<file path="config.mk">
export PLATFORM = ihp-sg13g2
export DESIGN_NAME = stack_mem_master
export DESIGN_NICKNAME = d
export VERILOG_FILES = /design/src/rtl/stack_mem_pkg.sv /design/src/rtl/stack_mem_master.sv
export SDC_FILE = /design/constraint.sdc
export NUM_CORES = 1
export LEC_CHECK = 0
export BUFFER_PORTS_ARGS = -buffer_cell sg13g2_buf_2
export CAP_MARGIN = 20
export CORE_ASPECT_RATIO = 1.25
export CORE_MARGIN = 24
export CORE_UTILIZATION = 45
export DETAILED_ROUTE_END_ITERATION = 10
export PLACE_DENSITY = 0.81
export SETUP_SLACK_MARGIN = 0.15
export SYNTH_ARGS = -nofsm -noshare
export SYNTH_HDL_FRONTEND = slang
export SYNTH_SLANG_ARGS = --single-unit
</file>
<file path="constraint.sdc">
create_clock -name clk -period 1.4 [get_ports clk]
set_input_delay 0.21 -clock clk [delete_from_list [all_inputs] [get_ports clk]]
set_output_delay 0.21 -clock clk [all_outputs]
set_load 0.02 [all_outputs]
</file>
<file path="src/rtl/stack_mem_pkg.sv">
// Shared definitions for the stack processor memory initiator: command
// encoding, FSM states and default stack bounds.
package stack_mem_pkg;

  typedef enum logic [1:0] {
    OpLoad  = 2'd0,
    OpStore = 2'd1,
    OpPush  = 2'd2,
    OpPop   = 2'd3
  } stack_op_e;

  typedef enum logic [2:0] {
    StIdle   = 3'd0,
    StIssue  = 3'd1,
    StSettle = 3'd2,
    StWait   = 3'd3,
    StDone   = 3'd4
  } stack_state_e;

  localparam logic [15:0] DefaultStackTop   = 16'h00FF;
  localparam logic [15:0] DefaultStackLimit = 16'h0080;

  // STORE and PUSH are the only ops that strobe the memory write.
  function automatic logic op_is_write(stack_op_e op);
    return (op == OpStore) || (op == OpPush);
  endfunction

endpackage

</file>
<file path="src/rtl/stack_mem_master.sv">
// Memory initiator for the stack processor: owns the stack pointer, checks stack
// bounds locally and turns the memory's self-timed ready into a one-cycle response.
module stack_mem_master
  import stack_mem_pkg::*;
#(
  parameter logic [15:0] STACK_TOP   = DefaultStackTop,
  parameter logic [15:0] STACK_LIMIT = DefaultStackLimit
) (
  input  logic        clk,
  input  logic        rst_n,
  input  logic        cmd_valid,
  output logic        cmd_ready,
  input  logic [1:0]  cmd_op,
  input  logic [15:0] cmd_addr,
  input  logic [15:0] cmd_data,
  output logic        rsp_valid,
  output logic [15:0] rsp_data,
  output logic        rsp_err,
  output logic [15:0] sp,
  output logic [15:0] mem_addr,
  output logic        mem_w,
  output logic [15:0] mem_wdata,
  input  logic [15:0] mem_rdata,
  input  logic        mem_ready
);

  localparam logic [15:0] SpEmpty = STACK_TOP + 16'd1;

  stack_state_e state_q, state_d;
  stack_op_e    op_q, op_d;
  logic         err_q, err_d;
  logic [15:0]  sp_q, sp_d;
  logic [15:0]  mem_addr_q, mem_addr_d;
  logic [15:0]  mem_wdata_q, mem_wdata_d;
  logic [15:0]  rsp_data_q, rsp_data_d;

  stack_op_e cmd_op_e;
  logic      cmd_bad;

  assign cmd_op_e = stack_op_e'(cmd_op);

  // Illegal stack accesses are caught here so they never reach the memory.
  assign cmd_bad = ((cmd_op_e == OpPush) && (sp_q == STACK_LIMIT)) ||
                   ((cmd_op_e == OpPop)  && (sp_q == SpEmpty));

  always_comb begin
    state_d     = state_q;
    op_d        = op_q;
    err_d       = err_q;
    sp_d        = sp_q;
    mem_addr_d  = mem_addr_q;
    mem_wdata_d = mem_wdata_q;
    rsp_data_d  = rsp_data_q;

    unique case (state_q)
      StIdle: begin
        if (cmd_valid) begin
          op_d = cmd_op_e;
          if (cmd_bad) begin
            err_d      = 1'b1;
            rsp_data_d = 16'h0000;
            state_d    = StDone;
          end else begin
            err_d   = 1'b0;
            state_d = StIssue;
            unique case (cmd_op_e)
              OpLoad: begin
                mem_addr_d = cmd_addr;
              end
              OpStore: begin
                mem_addr_d  = cmd_addr;
                mem_wdata_d = cmd_data;
              end
              OpPush: begin
                sp_d        = sp_q - 16'd1;
                mem_addr_d  = sp_q - 16'd1;
                mem_wdata_d = cmd_data;
              end
              OpPop: begin
                mem_addr_d = sp_q;
              end
              default: ;
            endcase
          end
        end
      end
      StIssue: begin
        state_d = StSettle;
      end
      // mem_ready may still reflect the previous access here, so it is not looked at.
      StSettle: begin
        state_d = StWait;
      end
      StWait: begin
        if (mem_ready) begin
          rsp_data_d = op_is_write(op_q) ? mem_wdata_q : mem_rdata;
          if (op_q == OpPop) begin
            sp_d = sp_q + 16'd1;
          end
          state_d = StDone;
        end
      end
      StDone: begin
        state_d = StIdle;
      end
      default: begin
        state_d = StIdle;
      end
    endcase
  end

  always_ff @(posedge clk) begin
    if (!rst_n) begin
      state_q     <= StIdle;
      op_q        <= OpLoad;
      err_q       <= 1'b0;
      sp_q        <= SpEmpty;
      mem_addr_q  <= 16'h0000;
      mem_wdata_q <= 16'h0000;
      rsp_data_q  <= 16'h0000;
    end else begin
      state_q     <= state_d;
      op_q        <= op_d;
      err_q       <= err_d;
      sp_q        <= sp_d;
      mem_addr_q  <= mem_addr_d;
      mem_wdata_q <= mem_wdata_d;
      rsp_data_q  <= rsp_data_d;
    end
  end

  // Gated by rst_n so the core sees no acceptance while reset is held.
  assign cmd_ready = (state_q == StIdle) && rst_n;
  assign rsp_valid = (state_q == StDone);
  assign rsp_err   = (state_q == StDone) && err_q;
  assign rsp_data  = rsp_data_q;
  assign sp        = sp_q;
  assign mem_addr  = mem_addr_q;
  assign mem_wdata = mem_wdata_q;
  assign mem_w     = (state_q == StIssue) && op_is_write(op_q);

endmodule

</file>
Word level (Yosys, flattened, before mapping)
Index checks and enable logic that the tools add are counted.

word-level totals
  flip-flop bits (word level) = 70
  input bits = 54

operators by class
  add/subtract/negate cells = 2
  equal/unequal tests = 18
  multiplexer cells = 17
  bitwise logic cells = 1
  reductions and logical operators = 18

operators by type and width
  operator               number
  $mux 16                9
  $pmux 16 s2            2
  $pmux 16 s3            1
  $add 16x1->16 const B  1
  $eq 16x8->1 const B    1
  $eq 16x9->1 const B    1
  $sub 16x1->16 const B  1
  $ne 2x2->1 const B     6
  $pmux 3 s4             1
  $mux 3                 3
  $eq 2x2->1 const B     4
  $reduce_and 4->1       2
  $eq 3x2->1 const B     2
  $reduce_and 6->1       1
  $logic_and 1x1->1      5
  $eq 2x1->1 const B     2
  $reduce_and 2->1       2
  $reduce_or 2->1        2
  $eq 3x1->1 const B     1
  $eq 3x3->1 const B     1
  $logic_not 3->1        1
  $reduce_and 3->1       1
  $logic_not 2->1        1
  $logic_or 1x1->1       2
  3 further kinds        3

Longest topological paths before layout
Gate-level depths: netlist (run 1).

  depth in word-level cells = 6
  depth in mapped cells = 9
  depth with buffers taken out = 5

Least setup slack after synthesis (run 1)
No wires, ideal clock.

  path kind = register to register
  start point = register sp_q[3], in the netlist sp[3]
  end point = register mem_wdata_q[10], in the netlist mem_wdata[10]
  setup time = 0.118 ns
  arrival time = 1.325 ns
  data required time = 1.282 ns
  slack = -0.043 ns
  stages on the path, launching flop included = 10
  buffers on the path = 4
  period minus slack after synthesis = 1.443 ns
  cells stage by stage = dfrbpq_1 buf_8 or4_1 nor4_1 and4_1 buf_8 nor3_1 buf_4 buf_8 mux2_1

between the ends
  word-level cells in the longest chain between the ends = 5
  elaborated cells on any way between the ends = 7
  those cells by class = eq/ne: 2; bitwise: 1; reduce/logical: 4

RTL lines
  element                                      RTL line                                        text
  start, declared                              stack_mem_master.sv:32                          logic [15:0] sp_q, sp_d;
  start signal, assigned                       stack_mem_master.sv:117                         sp_q <= SpEmpty;
  start signal, assigned                       stack_mem_master.sv:125                         sp_q <= sp_d;
  $eq 16x8->1 or $eq 16x9->1 (tied branches)   stack_mem_master.sv:43, stack_mem_master.sv:44
  $logic_and 1x1->1, on equally long branches  stack_mem_master.sv:43, stack_mem_master.sv:44
  $logic_or 1x1->1 *                           stack_mem_master.sv:43                          assign cmd_bad = ((cmd_op_e == OpPush) && (sp_q == STACK_LIMIT)) ||
  $not 1->1 (no source line) *                 -
  $reduce_and 4->1 (no source line) *          -
  end signal, assigned                         stack_mem_master.sv:127                         mem_wdata_q <= mem_wdata_d;
  end, declared                                stack_mem_master.sv:34                          logic [15:0] mem_wdata_q, mem_wdata_d;

Every way passes the cells marked *; elsewhere a longest branch is shown, timed or not.
A chain may end at the register's enable or synchronous reset.

Final worst setup path (run 1)
  start point = register sp_q[0], in the netlist sp[0]
  end point = register sp_q[9], in the netlist sp[9]

between the ends
  word-level cells in the longest chain between the ends = 5
  elaborated cells on any way between the ends = 15
  those cells by class = add/sub: 2; eq/ne: 3; mux: 6; reduce/logical: 4

RTL lines
  element                                          RTL line                                        text
  $sub 16x1->16 (tied with other cells)            stack_mem_master.sv:75                          sp_d = sp_q - 16'd1;
  $mux 16 (tied with other cells)                  stack_mem_master.sv:66                          unique case (cmd_op_e)
  $mux 16 or $logic_or 1x1->1 (tied branches)      stack_mem_master.sv:59, stack_mem_master.sv:43
  $mux 16 or $ne 2x2->1 (tied branches)            -
  $pmux 16 s2 or $reduce_and 6->1 (tied branches)  -

Parallel ways exist; a longest one is shown, timed or not. The select of a mux whose other input is x is not followed.

==> metrics.txt, run 1 <==
# TYPE chip_impl_metric gauge
chip_impl_info{name="end_kind",value="flop"} 1
chip_impl_metric{name="mappedNetlistArea",unit="sq um"} 8280
chip_impl_metric{name="initial_utilization",unit="%"} 46.4
chip_impl_metric{name="fillerInstances",unit=""} 861
chip_impl_metric{name="grt_max_degree",unit=""} 17
chip_impl_metric{name="cts_num_sinks",unit=""} 70
chip_impl_metric{name="placement.cell_area",unit="sq um"} 10100
chip_impl_metric{name="clock_path_buffers",unit=""} 2
chip_impl_metric{name="fanout_violations",unit=""} 1
chip_impl_metric{name="core-area",unit="sq um"} 17800
chip_impl_metric{name="tightest_slew",unit="ns"} 0.370
chip_impl_info{name="reg2reg_to",value="sp[9]$_SDFFE_PN0P_"} 1
chip_impl_metric{name="h-tree-depth",unit=""} 4
chip_impl_info{name="r2r-start",value="sp[0]$_SDFFE_PN0P_"} 1
chip_impl_metric{name="n_antenna_cell",unit=""} 0
chip_impl_metric{name="die_width",unit="um"} 169
chip_impl_metric{name="crit_fanout",unit=""} 4
chip_impl_metric{name="syn-mean-instance-area",unit="sq um"} 15.2
chip_impl_info{name="unrepaired_setup_endpoints_after_global_routing",value="yes"} 1
chip_impl_info{name="hold_class",value="input port to flop"} 1
chip_impl_metric{name="grt_antenna_before_repair",unit=""} 0
chip_impl_metric{name="r2r_setup_slack",unit="ns"} 0.05
chip_impl_metric{name="final.hold.worst_slack",unit="ns"} 0.138
chip_impl_metric{name="route.final.wire_length",unit="um"} 21400
chip_impl_metric{name="timing.max_cap.violations",unit=""} 0
chip_impl_metric{name="synthesis_to_finish_area_growth",unit="%"} 41.5
chip_impl_info{name="cp-start-kind",value="flop"} 1
chip_impl_metric{name="synth.lib_cells_used.distinct",unit=""} 33
chip_impl_metric{name="timing.fmax",unit="MHz"} 738
chip_impl_metric{name="numCtsBuffers",unit=""} 17
chip_impl_metric{name="maxSlewHeadroom",unit="%"} 85.2
chip_impl_metric{name="worst_hold_depth",unit=""} 3
chip_impl_metric{name="detailedRoute.firstIterationViolations",unit=""} 345
chip_impl_info{name="layout_commonest_cell",value="buf_2"} 1
chip_impl_metric{name="power_density",unit="nW/um^2"} 698
chip_impl_info{name="synth-main-ff-cell",value="dfrbpq_1"} 1
chip_impl_metric{name="critPathRequiredTime",unit="ns"} 1.58
chip_impl_metric{name="finalInstanceArea",unit="sq um"} 11700
chip_impl_metric{name="fin_total_pwr",unit="mW"} 8.17
chip_impl_metric{name="tap-cell-count",unit=""} 0
chip_impl_info{name="layout_common_cells",value="buf_2 (137), buf_1 (97), tiehi (70)"} 1
chip_impl_metric{name="drc_errors",unit=""} 0
chip_impl_metric{name="cp.arrival",unit="ns"} 1.53
chip_impl_metric{name="place.detailed.hpwl",unit="um"} 16400
chip_impl_info{name="cts-root-buf",value="buf_8"} 1
chip_impl_metric{name="post_drt_wl_per_cell",unit="um"} 25.6
chip_impl_metric{name="final-instance-count-excl-fill",unit=""} 835
chip_impl_metric{name="port_buffers",unit=""} 121
chip_impl_info{name="hold-path-endpoint",value="state_q[0]$_SDFFE_PN0P_"} 1
chip_impl_metric{name="routed_wl_metal4",unit="um"} 1240
chip_impl_metric{name="design.final.nets",unit=""} 876
chip_impl_metric{name="final_hold_violating_endpoints",unit=""} 0
chip_impl_metric{name="timing.final.max_slew_violations",unit=""} 0
chip_impl_metric{name="p_leak",unit="nW"} 474
chip_impl_metric{name="clock_latency",unit="ns"} 0.30
chip_impl_metric{name="placement_rows",unit=""} 39
chip_impl_metric{name="gp_routability_congestion",unit=""} 0.583
chip_impl_info{name="status",value="finished, violations left"} 1
chip_impl_metric{name="drt-vias-per-instance",unit=""} 5.87
chip_impl_metric{name="ys.warnings.count",unit=""} 1
chip_impl_metric{name="fin_crit",unit="ns"} 1.35
chip_impl_metric{name="synthesis.instances",unit=""} 543
chip_impl_metric{name="top_level_ports",unit=""} 122
chip_impl_metric{name="floorplan.die_area",unit="sq um"} 33800
chip_impl_metric{name="grt_pass1_wl",unit="um"} 31600
chip_impl_info{name="setup.worst_path.class",value="flop to flop"} 1
chip_impl_metric{name="worst-r2r-cell-count",unit=""} 8
chip_impl_metric{name="cts.reportedPaths.clkPinSlew",unit="ns"} 0.03
chip_impl_metric{name="wirelength_metal2",unit="um"} 11600
chip_impl_metric{name="ant_nets",unit=""} 0
chip_impl_info{name="violated_checks",value="max-fanout violations"} 1
chip_impl_metric{name="grt_pass1_vias",unit=""} 4623
chip_impl_metric{name="synth_sequential_area_ratio",unit="%"} 41.4
chip_impl_info{name="worst_hold_startpoint",value="cmd_valid"} 1
chip_impl_metric{name="route.vias.total",unit=""} 4900
chip_impl_metric{name="fraction_of_layout_instances_using_a_drive_strength_above_1",unit="%"} 26.6
chip_impl_metric{name="die_h",unit="um"} 200
chip_impl_metric{name="final_setup_violation_count",unit=""} 0
chip_impl_metric{name="fin_skew",unit="ns"} 0.00740
chip_impl_metric{name="wl_metal3",unit="um"} 8450
chip_impl_metric{name="grt.overflow.total",unit=""} 0
chip_impl_info{name="clock_tree_from_tritoncts",value="done"} 1
chip_impl_metric{name="finalCritPeriodShare",unit="%"} 96.8
chip_impl_metric{name="gr-usage-all-layers",unit="%"} 8.25
chip_impl_metric{name="detail_route.first_pass.iterations",unit=""} 5
chip_impl_metric{name="postSynthRegisterBits",unit=""} 70
chip_impl_info{name="uppermost_routed_layer",value="Metal5"} 1
chip_impl_metric{name="placedCellCount",unit=""} 759
chip_impl_metric{name="irDropWorstVdd",unit="mV"} 12.7
-- what timing repair did --
action	in CTS	in global routing
setup buffers	29	15
pin swaps	23	40
gates resized for setup	35	31
setup endpoints to repair	67	69
hold buffers	0	0
cloned	0	0
-- power by group --
part	internal (mW)	total, mW	switching (mW)
sequential	3.04	3.17	0.133
clock	1.77	2.50	0.732
combinational	1.20	2.50	1.30
-- cell families after synthesis --
kind of cell | share of synthesized area, %
AOI/OAI and AO/OA | 11.8
xor gates and xnor gates | 1.40
buffers and inverters | 7.58
DFF | 41.4
muxes | 10.3
other | 0.0877
and+or+nand+nor | 27.4
-- per-layer routing --
| metal | vias up | global-route usage [%] |
|---|---|---|
| Metal5 | - | 0 |
| Metal4 | 3 | 0.0937 |
| Metal3 | 243 | 11.5 |
| Metal2 | 2209 | 22.7 |
| Metal1 | 2445 | - |
-- state kept, by name (all words and copies together) (netlist names) --
register   count
op_q           2
sp            16
mem_wdata     16
mem_addr      16
state_q        3
err_q          1
rsp_data      16
-- layout make-up --
cell class / count / area [sq um] / share of cell area [%]
Clock buffer: 22 / 786 / 6.71
Clock inverter: 10 / 54.4 / 0.465
Inverter: 13 / 72.6 / 0.620
Multi-Input combinational cell: 402 / 4400 / 37.5
Sequential cell: 70 / 3450 / 29.5
Tie cell: 70 / 508 / 4.34
Timing Repair Buffer: 248 / 2440 / 20.8
-- metrics by stage --
stage          TNS [ns]  setup WS (ns)  util [%]
3_3_place_gp   -0.00480       -0.00480      56.8
3_5_place_dp          0        0.00500      56.8
4_1_cts               0          0.108      63.9
6_report              0         0.0453      65.7
2_1_floorplan         0         0.0129         -
5_1_grt         -0.0271        -0.0152      65.7
-- worst max path at each step --
| stage | startpoint | endpoint | slack, ns | cells after the start |
|---|---|---|---|---|
| 6_report | sp[0]$_SDFFE_PN0P_ | sp[9]$_SDFFE_PN0P_ | 0.05 | 8 |
| 3_5_place_dp | sp[1]$_SDFFE_PN0P_ | rsp_data[10]$_SDFFE_PN0P_ | 0.005 | 6 |
| 2_1_floorplan | sp[12]$_SDFFE_PN0P_ | mem_wdata[10]$_SDFFE_PN0P_ | 0.01 | 9 |
| 5_1_grt | sp[1]$_SDFFE_PN0P_ | sp[9]$_SDFFE_PN0P_ | -0.02 | 7 |
| 3_3_place_gp | state_q[1]$_SDFFE_PN0P_ | mem_addr[14]$_SDFFE_PN0P_ | -0.005 | 6 |
| 4_1_cts | state_q[0]$_SDFFE_PN0P_ | sp[7]$_SDFFE_PN0P_ | 0.11 | 7 |
-- Yosys cell counts, types with 7 or more instances --
cell | count | area, sq um
dfrbpq_1 | 70 | 3430
nand2_1 | 55 | 399
and2_1 | 53 | 481
mux2_1 | 47 | 853
o21ai_1 | 45 | 408
a21oi_1 | 36 | 327
nor2_1 | 34 | 247
buf_1 | 33 | 240
nor3_1 | 29 | 263
nand3_1 | 17 | 154
buf_2 | 14 | 127
inv_1 | 13 | 70.8
a221oi_1 | 9 | 131
or4_1 | 9 | 131
and3_1 | 8 | 102
nand4_1 | 8 | 87.1
nor4_1 | 8 | 87.1
xnor2_1 | 8 | 116
or2_1 | 7 | 63.5
-- worst max-delay path, stage by stage, from the launching register on --
cell and delay [ns]:
dfrbpq_2 0.20, buf_1 0.08, buf_1 0.07, nor4_1 0.14, buf_2 0.12, and3_1 0.14, nand2b_1 0.07, a221oi_1 0.21
mux2_1 0.21
Note: power is estimated with default switching activity, not from simulation.
==> run 2: changes to the inputs <==
- CELL_PAD_IN_SITES_DETAIL_PLACEMENT: unset -> 2
- CELL_PAD_IN_SITES_GLOBAL_PLACEMENT: unset -> 2
- CORE_UTILIZATION: 45 -> 31
- PLACE_DENSITY: 0.81 -> 0.86
==> run 2 against run 1 <==
  * The flow finishes with violations (max-fanout violations, negative setup slack)
  * Sequential power about the same
  * Non-clock buffer count increased by 14
  * Clock skew up 0.017 ns
  * Critical endpoint is now state_q[2]$_SDFFE_PN0P_
  * Largest cell class unchanged
==> metrics.txt, run 2 (synthesized netlist as in run 1, its figures left out) <==
# TYPE chip_impl_metric gauge
chip_impl_info{name="setup.worst_path.class",value="flop to flop"} 1
chip_impl_metric{name="grt_antenna_before_repair",unit=""} 0
chip_impl_metric{name="crit_fanout",unit=""} 4
chip_impl_metric{name="grt.overflow.total",unit=""} 0
chip_impl_info{name="status",value="finished, violations left"} 1
chip_impl_metric{name="power_density",unit="nW/um^2"} 721
chip_impl_metric{name="internal_power",unit="mW"} 6.30
chip_impl_info{name="end_kind",value="flop"} 1
chip_impl_info{name="r2r-start",value="sp[3]$_SDFFE_PN0P_"} 1
chip_impl_metric{name="route.vias.total",unit=""} 5023
chip_impl_metric{name="synthesis_to_finish_area_growth",unit="%"} 47.5
chip_impl_metric{name="grt_max_degree",unit=""} 17
chip_impl_metric{name="switching_share",unit="%"} 28.4
chip_impl_metric{name="critPathRequiredTime",unit="ns"} 1.57
chip_impl_metric{name="gr-usage-all-layers",unit="%"} 8.04
chip_impl_metric{name="floorplan.die_area",unit="sq um"} 44800
chip_impl_metric{name="route.final.wire_length",unit="um"} 29400
chip_impl_metric{name="maxSlewHeadroom",unit="%"} 83.1
chip_impl_metric{name="timing.max_cap.violations",unit=""} 0
chip_impl_metric{name="n_antenna_cell",unit=""} 0
chip_impl_metric{name="h-tree-depth",unit=""} 4
chip_impl_metric{name="p_switching",unit="mW"} 2.50
chip_impl_info{name="hold_class",value="input port to flop"} 1
chip_impl_metric{name="initial_utilization",unit="%"} 31.9
chip_impl_metric{name="cp.arrival",unit="ns"} 1.61
chip_impl_metric{name="irDropWorstVdd",unit="mV"} 28.7
chip_impl_metric{name="place.detailed.hpwl",unit="um"} 20300
chip_impl_metric{name="combinationalPowerShare",unit="%"} 34.7
chip_impl_metric{name="timing.fmax",unit="MHz"} 694
chip_impl_metric{name="die_h",unit="um"} 231
chip_impl_metric{name="drc_errors",unit=""} 0
chip_impl_metric{name="core-area",unit="sq um"} 25900
chip_impl_metric{name="r2r_setup_slack",unit="ns"} -0.04
chip_impl_metric{name="fanout_violations",unit=""} 1
chip_impl_metric{name="clkPwrFrac",unit="%"} 29.1
chip_impl_metric{name="fraction_of_layout_instances_using_a_drive_strength_above_1",unit="%"} 31.1
chip_impl_metric{name="tightest_slew",unit="ns"} 0.424
chip_impl_metric{name="pwr-share-seq",unit="%"} 36.2
chip_impl_info{name="cts-root-buf",value="buf_8"} 1
chip_impl_metric{name="detailedRoute.firstIterationViolations",unit=""} 344
chip_impl_info{name="layout_common_cells",value="buf_2 (150), buf_1 (88), tiehi (70)"} 1
chip_impl_metric{name="drt-vias-per-instance",unit=""} 5.92
chip_impl_info{name="clock_tree_from_tritoncts",value="done"} 1
chip_impl_metric{name="final_hold_violating_endpoints",unit=""} 0
chip_impl_metric{name="place_worst_setup_slack",unit="ns"} -0.0958
chip_impl_metric{name="placement_rows",unit=""} 47
chip_impl_metric{name="worst_hold_depth",unit=""} 3
chip_impl_metric{name="timing.final.max_slew_violations",unit=""} 0
chip_impl_metric{name="design.final.nets",unit=""} 890
chip_impl_metric{name="grt_pass1_vias",unit=""} 5150
chip_impl_info{name="hold-path-endpoint",value="mem_wdata[14]$_SDFFE_PN0P_"} 1
chip_impl_metric{name="cts_hold_repair.buffers",unit=""} 0
chip_impl_metric{name="tap-cell-count",unit=""} 0
chip_impl_info{name="violated_checks",value="max-fanout violations, negative setup slack"} 1
chip_impl_metric{name="detail_route.first_pass.iterations",unit=""} 4
chip_impl_metric{name="cts_num_sinks",unit=""} 70
chip_impl_metric{name="grt_pass1_wl",unit="um"} 40100
chip_impl_info{name="reg2reg_to",value="state_q[2]$_SDFFE_PN0P_"} 1
chip_impl_metric{name="p_leak",unit="nW"} 928
chip_impl_metric{name="setup_ws",unit="ns"} -0.0415
chip_impl_info{name="worst_hold_startpoint",value="cmd_data[14]"} 1
chip_impl_metric{name="post_drt_wl_per_cell",unit="um"} 34.6
chip_impl_metric{name="cts.reportedPaths.clkPinSlew",unit="ns"} 0.03
chip_impl_metric{name="finalCritPeriodShare",unit="%"} 103
chip_impl_info{name="cp-start-kind",value="flop"} 1
chip_impl_metric{name="die_width",unit="um"} 194
chip_impl_info{name="layout_commonest_cell",value="buf_2"} 1
chip_impl_metric{name="final.hold.worst_slack",unit="ns"} 0.171
chip_impl_metric{name="worst-r2r-cell-count",unit=""} 8
chip_impl_metric{name="clock_latency",unit="ns"} 0.31
chip_impl_metric{name="top_level_ports",unit=""} 122
chip_impl_metric{name="final_setup_violation_count",unit=""} 5
chip_impl_metric{name="fillerInstances",unit=""} 1703
chip_impl_metric{name="port_buffers",unit=""} 121
chip_impl_info{name="unrepaired_setup_endpoints_after_global_routing",value="yes"} 1
chip_impl_metric{name="numCtsBuffers",unit=""} 17
chip_impl_metric{name="fin_crit",unit="ns"} 1.44
chip_impl_metric{name="clock_path_buffers",unit=""} 2
chip_impl_metric{name="fin_skew",unit="ns"} 0.0243
chip_impl_metric{name="gp_routability_congestion",unit=""} 0.547
chip_impl_metric{name="ant_nets",unit=""} 0
[run 2: changes by cell type in the layout (fill, tap and decap cells not counted), moves of 6 or more]
cell     delta
a21oi_1     -7
a21oi_2     +7
buf_1       -9
buf_16      +6
buf_2      +13
[run 2: layer usage]
layer   track usage, %  routed length (um)  vias up
Metal5               0                   0        -
Metal4          0.0870                 931        0
Metal1               -                   -     2469
Metal3            10.8               10800      118
Metal2            22.4               17700     2436
[run 2: how the worst max path moves through the flow]
stage                             from  depth (start not counted)                         end
6_report            sp[3]$_SDFFE_PN0P_                          8     state_q[2]$_SDFFE_PN0P_
5_1_grt             sp[5]$_SDFFE_PN0P_                          9     state_q[2]$_SDFFE_PN0P_
4_1_cts        state_q[1]$_SDFFE_PN0P_                          6         sp[12]$_SDFFE_PN0P_
3_5_place_dp                 cmd_op[0]                          8    mem_addr[4]$_SDFFE_PN0P_
3_3_place_gp        sp[6]$_SDFFE_PN0P_                          6         sp[12]$_SDFFE_PN0P_
2_1_floorplan      sp[12]$_SDFFE_PN0P_                          9  mem_wdata[10]$_SDFFE_PN0P_
[run 2: timing repair]
item / CTS / global route
setup buffers: 27 / 23
endpoints found under the setup margin: 64 / 70
pin swaps: 57 / 36
gates resized for setup: 61 / 47
[run 2: critical path, cell delays in order, from the launching register on]
cell and delay (ns):
dfrbpq_2 0.20, or4_1 0.24, nor4_2 0.16, nand4_1 0.17, buf_2 0.14, a21oi_2 0.10
buf_8 0.11, buf_1 0.09, and2_1 0.10
[run 2: layout make-up]
| class | instances | area (sq um) | share of cell area [%] |
|---|---|---|---|
| multi-input cells | 402 | 4510 | 36.9 |
| clock buffers | 22 | 786 | 6.43 |
| tie cells | 70 | 508 | 4.16 |
| inverters | 13 | 70.8 | 0.579 |
| flip-flops and latches | 70 | 3460 | 28.3 |
| clock inverters | 10 | 54.4 | 0.446 |
| repair buffers | 262 | 2830 | 23.2 |
[run 2: power groups by stage]
stage	registers (mW)	clock network (mW)	logic, mW
floorplan	3.25	0	1.43
global placement	3.19	0	2.06
detailed placement	3.20	0	2.15
CTS	3.18	2.58	2.57
global route	3.21	2.69	3.27
finish	3.19	2.56	3.05
[run 2: metrics by stage]
step | total power [mW] | setup TNS (ns) | util [%] | area (sq um) | cells
after detailed placement | 5.36 | -0.662 | 39.4 | 10200 | 767
final | 8.80 | -0.0783 | 47.1 | 12200 | 849
after global routing | 9.17 | -5.34 | 47.1 | 12200 | 849
after global placement | 5.25 | 0 | 39.4 | 10200 | 767
after CTS | 8.33 | 0 | 45.1 | 11700 | 826
after floorplan | 4.68 | 0 | - | 9010 | 612
==> run 3: changes to the inputs <==
- PLACE_DENSITY: 0.86 -> unset
- PLACE_DENSITY_LB_ADDON: unset -> 0.08
==> run 3 against run 2 <==
  * The run still ends with max-fanout violations, negative setup slack unresolved
  * Combinational power fell by 10%
  * First-iteration DRC count fell by 41%
  * Wire length fell by 12%
  * Die area did not move
  * Via count fell by 6.1%
  * Largest cell class unchanged
  * Sequential share of layout area rose by 0.56 points
  * Global-route usage fell by 0.65 points
  * Critical path type unchanged
  * Flip-flop and latch count did not move
  * Fmax fell by 1.9%
  * Clock skew fell by 0.017 ns
==> metrics.txt, run 3 (synthesized netlist as in run 1, its figures left out) <==
# TYPE chip_impl_metric gauge
chip_impl_metric{name="maxSlewHeadroom",unit="%"} 88.9
chip_impl_metric{name="ant_nets",unit=""} 0
chip_impl_metric{name="fillerInstances",unit=""} 1763
chip_impl_metric{name="h-tree-depth",unit=""} 4
chip_impl_metric{name="clock_path_buffers",unit=""} 2
chip_impl_metric{name="detailedRoute.firstIterationViolations",unit=""} 202
chip_impl_metric{name="route.final.wire_length",unit="um"} 25800
chip_impl_metric{name="placedCellCount",unit=""} 775
chip_impl_metric{name="place_worst_setup_slack",unit="ns"} -0.0495
chip_impl_metric{name="pwr-share-seq",unit="%"} 37.4
chip_impl_metric{name="finalCritPeriodShare",unit="%"} 105
chip_impl_metric{name="fin_crit",unit="ns"} 1.47
chip_impl_metric{name="core-area",unit="sq um"} 25900
chip_impl_metric{name="clock_latency",unit="ns"} 0.30
chip_impl_metric{name="initial_utilization",unit="%"} 31.9
chip_impl_info{name="clock_tree_from_tritoncts",value="done"} 1
chip_impl_metric{name="fanout_violations",unit=""} 1
chip_impl_metric{name="synthesis_to_finish_area_growth",unit="%"} 44.4
chip_impl_metric{name="setup_ws",unit="ns"} -0.0695
chip_impl_metric{name="port_buffers",unit=""} 121
chip_impl_metric{name="clkPwrFrac",unit="%"} 30.2
chip_impl_metric{name="grt_antenna_before_repair",unit=""} 0
chip_impl_metric{name="n_antenna_cell",unit=""} 0
chip_impl_metric{name="grt_pass1_wl",unit="um"} 37600
chip_impl_info{name="layout_common_cells",value="buf_2 (147), buf_1 (114), tiehi (70)"} 1
chip_impl_metric{name="final_hold_violating_endpoints",unit=""} 0
chip_impl_metric{name="final_setup_violation_count",unit=""} 2
chip_impl_metric{name="final.hold.worst_slack",unit="ns"} 0.150
chip_impl_metric{name="top_level_ports",unit=""} 122
chip_impl_metric{name="detail_route.first_pass.iterations",unit=""} 4
chip_impl_metric{name="grt_pass1_vias",unit=""} 5078
chip_impl_metric{name="place.detailed.hpwl",unit="um"} 19600
chip_impl_metric{name="final-instance-count-excl-fill",unit=""} 865
chip_impl_info{name="violated_checks",value="max-fanout violations, negative setup slack"} 1
chip_impl_metric{name="numCtsBuffers",unit=""} 17
chip_impl_metric{name="post_drt_wl_per_cell",unit="um"} 29.8
chip_impl_info{name="setup.worst_path.class",value="flop to flop"} 1
chip_impl_metric{name="internal_power",unit="mW"} 6.09
chip_impl_metric{name="combinationalPowerShare",unit="%"} 32.3
chip_impl_info{name="worstPathCellList",value="buf_1, nor2_2, buf_1, buf_1, buf_1, buf_1, buf_1, buf_1, buf_1, buf_1, buf_1, buf_1, buf_1, buf_1, nor3_1"} 1
chip_impl_metric{name="route.vias.total",unit=""} 4715
chip_impl_metric{name="drc_errors",unit=""} 0
chip_impl_metric{name="die_h",unit="um"} 231
chip_impl_metric{name="cts.reportedPaths.clkPinSlew",unit="ns"} 0.03
chip_impl_info{name="layout_commonest_cell",value="buf_2"} 1
chip_impl_metric{name="fin_total_pwr",unit="mW"} 8.46
chip_impl_metric{name="gr-usage-all-layers",unit="%"} 7.39
chip_impl_metric{name="drt-vias-per-instance",unit=""} 5.45
chip_impl_metric{name="grt.overflow.total",unit=""} 0
chip_impl_metric{name="design.final.nets",unit=""} 906
chip_impl_metric{name="floorplan.die_area",unit="sq um"} 44800
chip_impl_metric{name="crit_fanout",unit=""} 5
chip_impl_metric{name="cts_num_sinks",unit=""} 70
chip_impl_metric{name="fraction_of_layout_instances_using_a_drive_strength_above_1",unit="%"} 28.8
chip_impl_metric{name="switching_share",unit="%"} 28.0
chip_impl_info{name="unrepaired_setup_endpoints_after_global_routing",value="yes"} 1
chip_impl_metric{name="p_switching",unit="mW"} 2.37
chip_impl_info{name="status",value="finished, violations left"} 1
chip_impl_info{name="cp-start-kind",value="flop"} 1
chip_impl_metric{name="timing.fmax",unit="MHz"} 681
chip_impl_metric{name="critPathRequiredTime",unit="ns"} 1.58
chip_impl_info{name="hold_class",value="input port to flop"} 1
chip_impl_metric{name="gp_routability_congestion",unit=""} 0.526
chip_impl_metric{name="cp.arrival",unit="ns"} 1.65
chip_impl_metric{name="timing.max_cap.violations",unit=""} 0
chip_impl_metric{name="power_density",unit="nW/um^2"} 708
chip_impl_info{name="critical_path.slowest_cell",value="dfrbpq_2"} 1
chip_impl_metric{name="timing.final.max_slew_violations",unit=""} 0
chip_impl_metric{name="fin_skew",unit="ns"} 0.00758
chip_impl_metric{name="tap-cell-count",unit=""} 0
chip_impl_metric{name="tightest_slew",unit="ns"} 0.279
chip_impl_metric{name="timing.critical_path.slowest_cell_delay",unit="ns"} 0.20
chip_impl_info{name="most_frequent_cell_on_critical_path",value="buf_1"} 1
chip_impl_metric{name="p_leak",unit="nW"} 923
chip_impl_metric{name="grt_max_degree",unit=""} 17
chip_impl_info{name="end_kind",value="flop"} 1
chip_impl_metric{name="irDropWorstVdd",unit="mV"} 12.2
chip_impl_metric{name="die_width",unit="um"} 194
chip_impl_metric{name="placement_rows",unit=""} 47
chip_impl_info{name="cts-root-buf",value="buf_8"} 1
chip_impl_metric{name="postLayoutCoreUtil",unit="%"} 46.1
[run 3: cell types whose count changed in the layout (fill, tap and decap cells not counted), moves of 2 or more]
cell / previous run / this run
buf_2: 150 / 147
buf_4: 4 / 7
a21oi_1: 27 / 23
dfrbpq_2: 15 / 12
nor4_2: 9 / 7
nor3_2: 19 / 17
nor4_1: 1 / 3
buf_16: 26 / 17
nand2_1: 50 / 52
nand2_2: 5 / 3
a21oi_2: 10 / 14
dfrbpq_1: 55 / 58
nor3_1: 11 / 13
buf_1: 88 / 114
[run 3: path summary, 6_finish.rpt]
check,from,to,slack (ns),cells after the start
setup / recovery,state_q[0]$_SDFFE_PN0P_,state_q[1]$_SDFFE_PN0P_,-0.07,15
setup reg to reg,state_q[0]$_SDFFE_PN0P_,state_q[1]$_SDFFE_PN0P_,-0.07,15
hold reg to reg,mem_addr[1]$_SDFFE_PN0P_,mem_addr[1]$_SDFFE_PN0P_,0.30,2
hold / removal,rst_n,state_q[2]$_SDFFE_PN0P_,0.15,2
[run 3: power by group through the flow]
stage	sequential, mW	combinational (mW)	clock [mW]
2_1_floorplan	3.25	1.43	0
3_3_place_gp	3.19	2.12	0
3_5_place_dp	3.20	2.18	0
4_1_cts	3.17	2.45	2.62
5_1_grt	3.19	2.98	2.70
6_report	3.17	2.74	2.56
[run 3: per-layer routing]
metal,up-vias,GRT usage [%],routed length [um]
Metal5,-,0,0
Metal4,0,0.0193,145
Metal3,32,10.4,9990
Metal2,2184,20.1,15700
Metal1,2499,-,-
[run 3: cell type report]
cell class,count,area [sq um],area share (%)
clock buffer,22,786,6.57
clock inverter,10,54.4,0.455
tie,70,508,4.25
sequential,70,3450,28.9
multi-input combinational,402,4480,37.5
inverter,13,70.8,0.592
timing repair buffer,278,2600,21.8
[run 3: per-stage QoR]
stage / cell area [sq um] / setup TNS (ns)
after floorplan: 9010 / 0
after global placement: 10300 / -0.00346
after detailed placement: 10300 / -0.818
after CTS: 11500 / 0
after global routing: 12000 / -2.41
final: 12000 / -0.0725
[run 3: critical path, delay by kind of cell, from the launching register on]
family | cells | cell delay, ns
buf+inv | 13 | 0.99
flops | 1 | 0.20
simple gates | 2 | 0.15
[run 3: repair_timing]
action,4_1_cts,5_1_grt
gates resized for setup,44,39
hold buffers,0,0
endpoints found under the setup margin,70,72
pin swaps,33,35
setup buffers,19,39
